$ cat config.mk
export PLATFORM = ihp-sg13g2
export DESIGN_NAME = match_ctrl
export DESIGN_NICKNAME = d
export VERILOG_FILES = /design/src/rtl/match_pkg.sv /design/src/rtl/frame_evt_latch.sv /design/src/rtl/match_ctrl.sv
export SDC_FILE = /design/constraint.sdc
export NUM_CORES = 1
export LEC_CHECK = 0
export BUFFER_PORTS_ARGS = -buffer_cell sg13g2_buf_2
export CORE_AREA = 18 18 137 128
export CTS_CLUSTER_SIZE = 7
export DETAILED_ROUTE_END_ITERATION = 12
export DIE_AREA = 0 0 155 146
export GPL_TIMING_DRIVEN = 0
export PLACE_DENSITY = 0.55
export REMOVE_ABC_BUFFERS = 1
export SYNTH_ARGS = -nofsm -noshare
export SYNTH_HDL_FRONTEND = slang
export SYNTH_SLANG_ARGS = --single-unit
$ cat constraint.sdc
create_clock -name CLK -period 2.99 [get_ports CLK]
set_clock_uncertainty 0.15 [all_clocks]
set_input_delay 0.299 -clock CLK [delete_from_list [all_inputs] [get_ports CLK]]
set_output_delay 0.299 -clock CLK [all_outputs]
set_load 0.05 [all_outputs]
$ cat src/rtl/match_pkg.sv
// Shared types and constants for the match controller.
//   state_t    : game-flow states; encoding is exported on state_o
//   WIN_*      : winner output encodings
//   RALLY_MAX  : saturation point of the rally counter
package match_pkg;

  typedef enum logic [2:0] {
    IDLE  = 3'd0,
    SERVE = 3'd1,
    PLAY  = 3'd2,
    PAUSE = 3'd3,
    OVER  = 3'd4
  } state_t;

  localparam logic [1:0] WIN_NONE = 2'b00;
  localparam logic [1:0] WIN_P1   = 2'b01;
  localparam logic [1:0] WIN_P2   = 2'b10;

  localparam logic [7:0] RALLY_MAX = 8'd255;

  function automatic logic [7:0] rally_inc(input logic [7:0] v);
    return (v == RALLY_MAX) ? v : v + 8'd1;
  endfunction

endpackage

$ cat src/rtl/frame_evt_latch.sv
// Sticky per-frame event flag.
//   CLK, RESETn : clock, asynchronous active-low reset
//   i_set       : level input; any high cycle sets the flag
//   i_sof       : start-of-frame pulse; the flag is consumed and cleared
//   o_flag      : registered flag, valid as the frame's event when i_sof is high
// A set arriving in the i_sof cycle itself survives into the next frame.
module frame_evt_latch (
  input  logic CLK,
  input  logic RESETn,
  input  logic i_set,
  input  logic i_sof,
  output logic o_flag
);

  logic r_flag;

  always_ff @(posedge CLK or negedge RESETn) begin
    if (!RESETn) begin
      r_flag <= 1'b0;
    end else if (i_sof) begin
      r_flag <= i_set;
    end else begin
      r_flag <= r_flag | i_set;
    end
  end

  assign o_flag = r_flag;

endmodule

$ cat src/rtl/match_ctrl.sv
// Foosball game-flow controller.
//   CLK, RESETn     : clock, asynchronous active-low reset
//   startOfFrame    : one-cycle pulse per video frame; all frame actions happen here
//   start_key       : keypad level; rising edge starts a match / leaves OVER
//   collision, doubleball, goal_left, goal_right : per-pixel hit levels
//   ball_reset      : one-cycle pulse reloading the ball to centre
//   ball_enable     : ball may move (PLAY only)
//   serve_dir       : 0 serve left, 1 serve right
//   double_active   : bonus second ball live
//   score_p1/p2     : scores, rally_cnt : saturating collision count
//   winner          : 00 none, 01 player1, 10 player2
//   state_o         : current state encoding
module match_ctrl
  import match_pkg::*;
#(
  parameter int unsigned WIN_SCORE     = 7,
  parameter int unsigned SERVE_FRAMES  = 60,
  parameter int unsigned PAUSE_FRAMES  = 120,
  parameter int unsigned DOUBLE_FRAMES = 600,
  parameter int unsigned TMR_W         = 10
) (
  input  logic       CLK,
  input  logic       RESETn,
  input  logic       startOfFrame,
  input  logic       start_key,
  input  logic       collision,
  input  logic       doubleball,
  input  logic       goal_left,
  input  logic       goal_right,
  output logic       ball_reset,
  output logic       ball_enable,
  output logic       serve_dir,
  output logic       double_active,
  output logic [3:0] score_p1,
  output logic [3:0] score_p2,
  output logic [7:0] rally_cnt,
  output logic [1:0] winner,
  output logic [2:0] state_o
);

  localparam logic [3:0]       L_WIN    = 4'(WIN_SCORE);
  localparam logic [TMR_W-1:0] L_SERVE  = TMR_W'(SERVE_FRAMES);
  localparam logic [TMR_W-1:0] L_PAUSE  = TMR_W'(PAUSE_FRAMES);
  localparam logic [TMR_W-1:0] L_DOUBLE = TMR_W'(DOUBLE_FRAMES);

  logic w_col, w_db, w_gl, w_gr;

  frame_evt_latch u_col (.CLK(CLK), .RESETn(RESETn), .i_set(collision),  .i_sof(startOfFrame), .o_flag(w_col));
  frame_evt_latch u_db  (.CLK(CLK), .RESETn(RESETn), .i_set(doubleball), .i_sof(startOfFrame), .o_flag(w_db));
  frame_evt_latch u_gl  (.CLK(CLK), .RESETn(RESETn), .i_set(goal_left),  .i_sof(startOfFrame), .o_flag(w_gl));
  frame_evt_latch u_gr  (.CLK(CLK), .RESETn(RESETn), .i_set(goal_right), .i_sof(startOfFrame), .o_flag(w_gr));

  state_t           r_state, w_state_nx;
  logic [TMR_W-1:0] r_tmr, w_tmr_nx;
  logic [TMR_W-1:0] r_dbl_tmr, w_dbl_tmr_nx;
  logic             r_dbl, w_dbl_nx;
  logic [3:0]       r_sc1, w_sc1_nx;
  logic [3:0]       r_sc2, w_sc2_nx;
  logic [3:0]       w_sc_new;
  logic [7:0]       r_rally, w_rally_nx;
  logic [1:0]       r_win, w_win_nx;
  logic             r_dir, w_dir_nx;
  logic             r_brst, w_brst_nx;
  logic             r_key_prev;
  logic             w_start_edge;

  assign w_start_edge = start_key & ~r_key_prev;

  always_ff @(posedge CLK or negedge RESETn) begin
    if (!RESETn) begin
      r_state    <= IDLE;
      r_tmr      <= '0;
      r_dbl_tmr  <= '0;
      r_dbl      <= 1'b0;
      r_sc1      <= '0;
      r_sc2      <= '0;
      r_rally    <= '0;
      r_win      <= WIN_NONE;
      r_dir      <= 1'b0;
      r_brst     <= 1'b0;
      r_key_prev <= 1'b0;
    end else begin
      r_state    <= w_state_nx;
      r_tmr      <= w_tmr_nx;
      r_dbl_tmr  <= w_dbl_tmr_nx;
      r_dbl      <= w_dbl_nx;
      r_sc1      <= w_sc1_nx;
      r_sc2      <= w_sc2_nx;
      r_rally    <= w_rally_nx;
      r_win      <= w_win_nx;
      r_dir      <= w_dir_nx;
      r_brst     <= w_brst_nx;
      r_key_prev <= start_key;
    end
  end

  always_comb begin
    w_state_nx   = r_state;
    w_tmr_nx     = r_tmr;
    w_dbl_tmr_nx = r_dbl_tmr;
    w_dbl_nx     = r_dbl;
    w_sc1_nx     = r_sc1;
    w_sc2_nx     = r_sc2;
    w_sc_new     = '0;
    w_rally_nx   = r_rally;
    w_win_nx     = r_win;
    w_dir_nx     = r_dir;
    w_brst_nx    = 1'b0;

    case (r_state)
      IDLE: begin
        if (w_start_edge) begin
          w_sc1_nx   = '0;
          w_sc2_nx   = '0;
          w_rally_nx = '0;
          w_win_nx   = WIN_NONE;
          w_dbl_nx   = 1'b0;
          w_brst_nx  = 1'b1;
          w_tmr_nx   = L_SERVE;
          w_state_nx = SERVE;
        end
      end

      SERVE: begin
        if (startOfFrame) begin
          if (r_tmr == '0) w_state_nx = PLAY;
          else             w_tmr_nx   = r_tmr - 1'b1;
        end
      end

      PLAY: begin
        if (startOfFrame) begin
          // Bonus ageing uses the pre-frame active flag, so a doubleball
          // event while active is ignored even on the expiry frame.
          if (r_dbl) begin
            if (r_dbl_tmr == '0) w_dbl_nx     = 1'b0;
            else                 w_dbl_tmr_nx = r_dbl_tmr - 1'b1;
          end
          if (w_gl || w_gr) begin
            w_dbl_nx = 1'b0;
            if (w_gl) begin
              w_sc_new = r_sc2 + 4'd1;
              w_sc2_nx = w_sc_new;
              w_dir_nx = 1'b0;
            end else begin
              w_sc_new = r_sc1 + 4'd1;
              w_sc1_nx = w_sc_new;
              w_dir_nx = 1'b1;
            end
            if (w_sc_new == L_WIN) begin
              w_win_nx   = w_gl ? WIN_P2 : WIN_P1;
              w_state_nx = OVER;
            end else begin
              w_tmr_nx   = L_PAUSE;
              w_state_nx = PAUSE;
            end
          end else begin
            if (w_db && !r_dbl) begin
              w_dbl_nx     = 1'b1;
              w_dbl_tmr_nx = L_DOUBLE;
            end
            if (w_col) w_rally_nx = rally_inc(r_rally);
          end
        end
      end

      PAUSE: begin
        if (startOfFrame) begin
          if (r_tmr == '0) begin
            w_rally_nx = '0;
            w_brst_nx  = 1'b1;
            w_tmr_nx   = L_SERVE;
            w_state_nx = SERVE;
          end else begin
            w_tmr_nx = r_tmr - 1'b1;
          end
        end
      end

      OVER: begin
        if (w_start_edge) w_state_nx = IDLE;
      end

      default: w_state_nx = IDLE;
    endcase
  end

  assign ball_reset    = r_brst;
  assign ball_enable   = (r_state == PLAY);
  assign serve_dir     = r_dir;
  assign double_active = r_dbl;
  assign score_p1      = r_sc1;
  assign score_p2      = r_sc2;
  assign rally_cnt     = r_rally;
  assign winner        = r_win;
  assign state_o       = r_state;

endmodule

==> metrics.txt, run 1 <==
status=finished clean; Hold WS=64.70 ps; fmax=0.5245 GHz; Multi-input gate area=2362 sq um; Max Slew Vio Count=0; area grow syn2layout=10.67%; IO Count=33; TAP cells=0; H-tree depth=3; Root Buffer=buf_4; Final min period=1907 ps; final setup TNS=0 ps; first drt pass iteration count=6; share of cells above drive strength 1=0.1330; GRT Overall Usage=0.06072; Final Hold Viols=0; sequential fraction of the synthesis area=0.4834; Final HPWL DP=7373 um; Clock transition at path regs=50 ps; CORE AREA=12550 sq um; antenna-violating nets left=0; FP Rows=28; ant diodes=0; DR vias/cell=6.537; hold endpoint=u_db.o_flag$_DFF_PN0_; 1st-iter DRT viols=142; critical path class=flip-flop to flip-flop; clock sinks=49; largest net degree at the start of global routing=9; Die Wd=155 um; Syn Area/Cell=15.82 sq um; Final setup violation count=0; cell family with most CP delay=buffers and inverters; insertion delay to the later sink of the worst-skew pair=240 ps; crit path buf inv count=3; cell mode on critical path=buf_1; commonest non-fill, non-tap cell in the layout=dfrbpq_1; Hold Path Cell Cnt=2; IO buf count=32; RR Endpoint=rally_cnt[6]$_DFFE_PN0P_; Initial Util=0.3957; CTS tree=done; Slew @ Worst Pin=493.1 ps; total CTS buffers=9; crit end category=flip-flop; Required @ worst endpoint=2970 ps; Yosys warnings=1; CTS max path bufs=2; worst vdd ir=2.618 mV; Wirelength per Cell=25.86 um; highest routed layer=Metal4; die area=22630 sq um; Die H=146 um; Netlist cell types=34; most frequent cells in the layout=dfrbpq_1 (49), o21ai_1 (34), buf_2 (32); Max Cap Viol=0; Metal4 WL=176 um; Filler cells=793; vias post-DR=2458; wl on Metal2=5093 um; first-pass GRT wire length=15540 um; grt ovf=0; Power Density=248.8 nW/um^2; relative slew slack=0.8033; Yosys reg bits=49; cell chain of the critical path=buf_1, nor2_1, buf_1, nand4_1, o21ai_1, buf_1, nand4_1, mux2_1; Synth Cell Area=4966 sq um; Worst Hold Class=input port to flip-flop; Post-Syn Instances=314; leakage power=458.3 nW; vias in the first global route=2497; Startpoint Class=flip-flop; Hold Path Origin=doubleball; Tcrit/Tclk final=0.6377; Post-Route WL=9722 um; max-fanout violation count=0; Post-route DRC=0; RSZ-0062 raised after global routing=false; Worst R2R Setup Slack=1080 ps; WL Metal3=4453 um; GPL Wtd Cong=0.4715; CP arrival=1890 ps; Worst Reg-to-Reg Cells=8; initial antenna violation count=0; Worst path max stage delay=210 ps; Final #Nets=379; reg-to-reg critical path startpoint=state_o[0]$_DFFE_PN0P_; slowest stage cell, crit path=dfrbpq_1; CTS resizes=0; CP Max Fanout=8; register area=2400 sq um
[metrics by stage]
step	util	instances	total power, mW	area (sq um)	setup WS [ps]
2_1_floorplan	-	305	1.059	4861	1177
3_5_place_dp	0.4232	359	1.106	5311	1103
3_3_place_gp	0.4105	337	1.101	5151	944.3
5_1_grt	0.4380	376	1.419	5496	891.0
6_report	0.4380	376	1.367	5496	1083
4_1_cts	0.4380	376	1.374	5496	1050
[per-layer routing]
layer   GRT usage  vias up
Metal5          0        -
Metal4  0.0008022        0
Metal3     0.1020       42
Metal2     0.1446     1130
Metal1          -     1286
[worst max-delay path by stage]
stage,from,endpoint,cells after the start
2_1_floorplan,state_o[0]$_DFFE_PN0P_,r_dbl_tmr[5]$_DFFE_PN0P_,5
3_3_place_gp,state_o[0]$_DFFE_PN0P_,rally_cnt[6]$_DFFE_PN0P_,5
3_5_place_dp,r_tmr[1]$_DFFE_PN0P_,rally_cnt[6]$_DFFE_PN0P_,6
4_1_cts,state_o[0]$_DFFE_PN0P_,ball_enable,6
5_1_grt,r_tmr[1]$_DFFE_PN0P_,rally_cnt[6]$_DFFE_PN0P_,6
6_report,state_o[0]$_DFFE_PN0P_,rally_cnt[6]$_DFFE_PN0P_,8
[cells by family after synthesis]
kind of cell	after synthesis	share of synthesized area
compound gates	69	0.1370
simple gates	159	0.3033
flops	49	0.4834
mux	8	0.02960
xor+xnor	2	0.005846
buf+inv	27	0.04092
[area by class of cell]
type / count / area share
sequential: 49 / 0.4368
multi-input combinational: 238 / 0.4298
timing repair buffer: 55 / 0.08485
clock buffer: 9 / 0.02377
inverter: 18 / 0.01783
clock inverter: 7 / 0.006933
[registers in the layout, indices dropped and copies added (netlist names), 2 cells and up]
signal and cells:
r_dbl_tmr 10, r_tmr 10, score_p1 4, score_p2 4
rally_cnt 8, winner 2, state_o 3
[synthesized netlist by cell type]
master / count / share of area
nand4_1: 12 / 0.026
buf_8: 1 / 0.0047
nor4_1: 6 / 0.013
nand2_1: 30 / 0.044
a221oi_1: 2 / 0.0058
xor2_1: 1 / 0.0029
nand3_1: 23 / 0.042
nor3_2: 4 / 0.013
nor4_2: 1 / 0.0044
inv_1: 18 / 0.020
nand3b_1: 1 / 0.0026
or3_1: 6 / 0.015
and2_1: 10 / 0.018
nand2b_1: 7 / 0.013
and4_2: 2 / 0.0066
and4_1: 2 / 0.0058
or4_2: 1 / 0.0033
buf_2: 1 / 0.0018
a21oi_1: 18 / 0.033
buf_4: 3 / 0.0088
nor2b_1: 7 / 0.013
a22oi_1: 6 / 0.013
and3_1: 6 / 0.015
nor3_1: 11 / 0.020
buf_1: 4 / 0.0058
nor2_1: 26 / 0.038
a21o_1: 9 / 0.023
mux2_1: 7 / 0.026
o21ai_1: 34 / 0.062
or2_1: 2 / 0.0037
dfrbpq_1: 49 / 0.48
mux2_2: 1 / 0.0040
or4_1: 2 / 0.0058
xnor2_1: 1 / 0.0029
[report_power, final]
group	switching, mW	total (mW)	internal [mW]
registers	0.0316	0.968	0.936
logic	0.0810	0.127	0.0462
clock network	0.154	0.272	0.118
total	0.267	1.37	1.10
[repair_timing]
item	in CTS	in global routing
setup buffers	0	0
hold buffers	1	0
endpoints found under the hold margin	1	0
Note: power is estimated with default switching activity, not from simulation.
==> run 2: changes to the inputs <==
==> constraint.sdc (replaced) <==
create_clock -name CLK -period 1.8 [get_ports CLK]
set_clock_uncertainty 0.15 [all_clocks]
set_input_delay 0.18 -clock CLK [delete_from_list [all_inputs] [get_ports CLK]]
set_output_delay 0.18 -clock CLK [all_outputs]
set_load 0.05 [all_outputs]
==> run 2 against run 1 <==
  * Combinational power rose by 71%
  * Wire length rose by 1.5%
  * Sequential share of layout area fell by 1.2 points
  * Power rose by 67%
  * Worst setup slack got worse by 930 ps
  * Sequential power rose by 66%
  * Die area did not move
  * Register-to-register slack got worse by 930 ps
  * Maximum frequency rose by 15%
  * Sequential cell count did not move
  * Critical path type unchanged
  * Final cell count rose by 2.9%
==> metrics.txt, run 2 (synthesis gave the netlist of run 1 again) <==
Post-route DRC=0; combinational share of power=0.096; Die Wd=155 um; post-route setup slack=148.7 ps; first drt pass iteration count=4; reg-to-reg critical path startpoint=state_o[0]$_DFFE_PN0P_; IO buf count=32; Flop pwr share=0.706; Psw=0.4444 mW; Hold Path Cell Cnt=3; Final Hold Viols=0; first-pass GRT wire length=15670 um; Worst Hold Class=input port to flip-flop; most frequent cells in the layout=dfrbpq_1 (49), buf_2 (39), o21ai_1 (34); crit end category=flip-flop; DP Area=5311 sq um; Initial Util=0.3957; GPL Wtd Cong=0.4715; worst vdd ir=4.337 mV; Wirelength per Cell=25.50 um; Power Density=403.5 nW/um^2; vias in the first global route=2528; Slew @ Worst Pin=497.6 ps; Worst Reg-to-Reg Cells=9; CP arrival=1630 ps; register area=2400 sq um; relative slew slack=0.8016; largest net degree at the start of global routing=9; Post-Route WL=9870 um; Max Slew Vio Count=0; RR Endpoint=rally_cnt[6]$_DFFE_PN0P_; GRT Overall Usage=0.06112; Worst path max stage delay=210 ps; max-fanout violation count=0; Root Buffer=buf_4; final setup TNS=0 ps; die area=22630 sq um; ant diodes=0; Filler cells=781; CP Max Fanout=8; clock sinks=49; commonest non-fill, non-tap cell in the layout=dfrbpq_1; DR vias/cell=6.499; FP Rows=28; Final #Nets=390; insertion delay to the later sink of the worst-skew pair=240 ps; status=finished clean; cell mode on critical path=buf_2; hold endpoint=winner[1]$_DFFE_PN0P_; Hold Path Origin=startOfFrame; Hold WS=93.58 ps; initial antenna violation count=0; H-tree depth=3; Startpoint Class=flip-flop; CTS tree=done; Clock transition at path regs=50 ps; leakage power=452.2 nW; Required @ worst endpoint=1780 ps; Power, Total=2.277 mW; area grow syn2layout=13.66%; Final HPWL DP=7373 um; TAP cells=0; fmax=0.6056 GHz; Tcrit/Tclk final=0.9174; clock network fraction of total power=0.198; CORE AREA=12550 sq um; slowest stage cell, crit path=dfrbpq_1; 1st-iter DRT viols=110; Int Pwr=1.833 mW; Non-Filler Instances=387; Max Cap Viol=0; placed insts=359; CTS max path bufs=2; Design Area, Final=5645 sq um; vias post-DR=2515; critical path class=flip-flop to flip-flop; Multi-input gate area=2382 sq um; share of cells above drive strength 1=0.1550; cell chain of the critical path=buf_2, nor2_2, buf_2, nand4_1, o21ai_1, buf_2, nand4_1, buf_2, mux2_1; post-place setup slack=-87.17 ps; grt ovf=0; Die H=146 um; Worst R2R Setup Slack=150 ps; Sw Ratio=0.1951; Final setup violation count=0; Util after Layout=0.4498; IO Count=33; total CTS buffers=9; Final min period=1651 ps; antenna-violating nets left=0
[run 2: changes by cell type in the layout (fill, tap and decap cells not counted), sizes merged]
| cell | delta |
|---|---|
| buf | +7 |
| dlygate4sd3 | +4 |
[run 2: how the worst max path moves through the flow]
stage / slack [ps] / cells after the start / start / end
floorplan: -10 / 5 / state_o[0]$_DFFE_PN0P_ / r_dbl_tmr[5]$_DFFE_PN0P_
global placement: -250 / 5 / state_o[0]$_DFFE_PN0P_ / rally_cnt[6]$_DFFE_PN0P_
detailed placement: -90 / 6 / r_tmr[1]$_DFFE_PN0P_ / rally_cnt[6]$_DFFE_PN0P_
CTS: 20 / 9 / state_o[1]$_DFFE_PN0P_ / rally_cnt[6]$_DFFE_PN0P_
global route: -0.9 / 9 / state_o[0]$_DFFE_PN0P_ / rally_cnt[6]$_DFFE_PN0P_
finish: 150 / 9 / state_o[0]$_DFFE_PN0P_ / rally_cnt[6]$_DFFE_PN0P_
[run 2: critical path, delay by kind of cell, from the launching register on]
family / cells / cell delay [ps]
buf+inv: 4 / 540
flops: 1 / 210
mux: 1 / 130
simple gates: 3 / 380
compound gates: 1 / 140
[run 2: cell type report]
class / instances / area share
Clock inverter: 7 / 0.006750
Sequential cell: 49 / 0.4253
Inverter: 18 / 0.01736
Timing Repair Buffer: 66 / 0.1054
Clock buffer: 9 / 0.02314
Multi-Input combinational cell: 238 / 0.4221
[run 2: per-layer routing]
metal   wire (um)  global-route usage  vias up
Metal5          0                   0        -
Metal4        212           0.0008022        0
Metal3       4503              0.1023       53
Metal2       5154              0.1460     1154
Metal1          -                   -     1308
[run 2: repair_timing]
action	in CTS	in global routing
endpoints found under the setup margin	4	12
hold buffers	5	0
setup buffers	2	5
pin swaps	2	3
endpoints found under the hold margin	5	0
resized for setup	4	5
[run 2: power by group through the flow]
| stage | sequential, mW | combinational (mW) | clock (mW) |
|---|---|---|---|
| global placement | 1.63 | 0.201 | 0 |
| CTS | 1.61 | 0.218 | 0.464 |
| global route | 1.61 | 0.241 | 0.508 |
| detailed placement | 1.63 | 0.206 | 0 |
| floorplan | 1.65 | 0.112 | 0 |
| finish | 1.61 | 0.217 | 0.452 |
==> run 3: changes to the inputs <==
--- a/config.mk
+++ b/config.mk
@@ -5,13 +5,14 @@
 export SDC_FILE = /design/constraint.sdc
 export NUM_CORES = 1
 export LEC_CHECK = 0
+export ABC_AREA = 1
 export BUFFER_PORTS_ARGS = -buffer_cell sg13g2_buf_2
-export CORE_AREA = 18 18 137 128
+export CORE_AREA = 18 18 134 125
 export CTS_CLUSTER_SIZE = 7
 export DETAILED_ROUTE_END_ITERATION = 12
-export DIE_AREA = 0 0 155 146
+export DIE_AREA = 0 0 152 143
 export GPL_TIMING_DRIVEN = 0
-export PLACE_DENSITY = 0.55
+export PLACE_DENSITY = 0.56
 export REMOVE_ABC_BUFFERS = 1
 export SYNTH_ARGS = -nofsm -noshare
 export SYNTH_HDL_FRONTEND = slang
==> run 3 against run 2 <==
  * Final area shrank 3.9%
  * Worst setup slack worse by 14 ps
  * Area after synthesis is 5.3% lower
  * Final cell count is 1.3% higher
  * Largest cell class unchanged
  * Critical path type unchanged
  * Non-clock buffer count decreased by 8
  * Via count decreased by 10%
==> metrics.txt, run 3 <==
status=finished clean; vias post-DR=2261; Power Density=673.9 nW/um^2; largest family of logic cells by synthesized area=simple AND/OR/NAND/NOR gates; Wirelength per Cell=21.68 um; Worst Reg-to-Reg Cells=11; slowest stage cell, crit path=dfrbpq_1; Final HPWL DP=6344 um; Netlist cell types=25; GPL Wtd Cong=0.4719; IO buf count=32; ys flop type=dfrbpq_1; 1st-iter DRT viols=141; DP Area=5055 sq um; CTS max path bufs=2; Int Pwr=2.442 mW; Final #Nets=395; IO Count=33; Sw Ratio=0.3322; crit end category=flip-flop; fmax=0.6007 GHz; Required @ worst endpoint=1770 ps; Synth Cell Area=4703 sq um; combinational share of power=0.333; most frequent cells in the layout=nand2_1 (66), dfrbpq_1 (48), inv_1 (44); Post-route DRC=0; ant diodes=0; Filler cells=800; share of cells above drive strength 1=0.1582; worst vdd ir=14.30 mV; Hold Path Origin=startOfFrame; insertion delay to the later sink of the worst-skew pair=230 ps; Max Cap Viol=0; final setup TNS=0 ps; first-pass GRT wire length=13870 um; initial antenna violation count=0; RSZ-0062 raised after global routing=true; relative slew slack=0.8782; Final setup violation count=0; post-route setup slack=135.2 ps; register area=2402 sq um; Yosys top cell area share=0.5104; die area=21740 sq um; count leader, synth=nand2_1; max-fanout violation count=0; Psw=1.215 mW; H-tree depth=3; simple-gate share of the synthesized area=0.3052; Post-Syn Instances=321; Max Slew Vio Count=0; Initial Util=0.3841; Worst path max stage delay=220 ps; antenna-violating nets left=0; Die H=143 um; area grow syn2layout=15.39%; grt ovf=0; Slew @ Worst Pin=305.4 ps; Syn Area/Cell=14.65 sq um; Util after Layout=0.4432; critical path class=flip-flop to flip-flop; CP Max Fanout=8; Startpoint Class=flip-flop; FP Rows=28; Final min period=1665 ps; CP arrival=1640 ps; leakage power=437.8 nW; clock sinks=49; hold endpoint=u_col.o_flag$_DFF_PN0_; Yosys warnings=1; synth cell count leaders=nand2_1 (67), dfrbpq_1 (49), inv_1 (37), nor2_1 (37), nand3_1 (22); CTS tree=done; commonest non-fill, non-tap cell in the layout=nand2_1; portion of netlist area occupied by mux cells=0; placed insts=366; Flop pwr share=0.545; leading area contributor after synthesis=dfrbpq_1; Tcrit/Tclk final=0.9249; cell chain of the critical path=nor2_2, nand4_1, buf_4, nor3_2, nand4_1, nand3_1, buf_4, nand2_2, buf_2, nand2_1, nand2_1; Hold Path Cell Cnt=3; CORE AREA=12240 sq um; post-place setup slack=-141.1 ps; TAP cells=0; largest net degree at the start of global routing=9; Worst Hold Class=input port to flip-flop; first drt pass iteration count=4; Non-Filler Instances=392; Post-Route WL=8499 um; Multi-input gate area=2105 sq um; Root Buffer=buf_4; RR Endpoint=rally_cnt[1]$_DFFE_PN0P_; GRT Overall Usage=0.05576; Die Wd=152 um; reg-to-reg critical path startpoint=r_tmr[0]$_DFFE_PN0P_; Worst R2R Setup Slack=140 ps; Clock transition at path regs=50 ps; clock network fraction of total power=0.123; post-synthesis xor/xnor area fraction=0.03395; Compound-Gate Fraction of Synth Area=0.09602; Yosys reg bits=49; Design Area, Final=5427 sq um; vias in the first global route=2324; sequential fraction of the synthesis area=0.5104; total CTS buffers=9; ranking of synthesized cells by area=dfrbpq_1 (51%), nand2_1 (10%), nor2_1 (5.7%); DR vias/cell=5.768; Final Hold Viols=0
-- run 3: cell count changes after synthesis, sizes merged, moves of 6 or more --
cell	change
and2	-8
buf	-6
inv	+19
mux2	-8
nand2	+38
nand4	-9
nor2	+12
o21ai	-13
or3	-6
xnor2	+8
-- run 3: per-stage QoR --
stage | hold WS [ps] | power, mW
floorplan | 62.23 | 2.810
global placement | 131.5 | 3.121
detailed placement | 131.6 | 3.178
CTS | 92.65 | 3.641
global route | 95.29 | 3.886
finish | 98.95 | 3.657
-- run 3: kinds of logic (layout without fill, tap and decap cells) --
group	after synthesis	count (layout)
xor gates and xnor gates	11	11
DFF	49	49
AOI/OAI and AO/OA	46	46
and+or+nand+nor	175	175
buffers and inverters	40	111
-- run 3: worst max-delay path, delay by kind of cell (launching register included) --
kind                   cells  cell delay, ps
buffers and inverters      3             370
flip-flops                 1             220
AND/OR/NAND/NOR            8             800
-- run 3: metal layers --
layer | routed length (um) | GRT usage | vias to the layer above
Metal1 | - | - | 1230
Metal2 | 4724 | 0.1432 | 1002
Metal3 | 3661 | 0.08793 | 29
Metal4 | 112 | 0 | 0
Metal5 | 0 | 0 | -
-- run 3: cell type report --
type	count	area share
multi-input combinational	232	0.3878
clock buffer	9	0.02407
inverter	37	0.03711
clock inverter	7	0.007021
sequential	49	0.4427
timing repair buffer	58	0.1013
-- run 3: timing repair --
item                       in CTS  in global routing
pin swaps                       1                  2
setup buffers                   1                  4
hold buffers                    5                  0
hold endpoints to repair        5                  0
gates resized for setup         3                 15
setup endpoints to repair      12                 28
-- run 3: worst max path at each step --
stage / depth (start not counted) / slack (ps) / end / start
after floorplan: 8 / 90 / r_dbl_tmr[8]$_DFFE_PN0P_ / state_o[1]$_DFFE_PN0P_
after global placement: 9 / -160 / r_dbl_tmr[8]$_DFFE_PN0P_ / state_o[2]$_DFFE_PN0P_
after detailed placement: 10 / -140 / rally_cnt[3]$_DFFE_PN0P_ / r_tmr[0]$_DFFE_PN0P_
after CTS: 10 / 7 / rally_cnt[3]$_DFFE_PN0P_ / r_tmr[0]$_DFFE_PN0P_
after global routing: 11 / -20 / rally_cnt[1]$_DFFE_PN0P_ / r_tmr[0]$_DFFE_PN0P_
final: 11 / 140 / rally_cnt[1]$_DFFE_PN0P_ / r_tmr[0]$_DFFE_PN0P_
-- run 3: power groups by stage --
stage	registers, mW	clock network [mW]	logic, mW
after global placement	2.00	0	1.12
after CTS	1.99	0.464	1.19
final	1.99	0.449	1.22
after global routing	2.02	0.506	1.36
after floorplan	2.16	0	0.652
after detailed placement	2.01	0	1.17
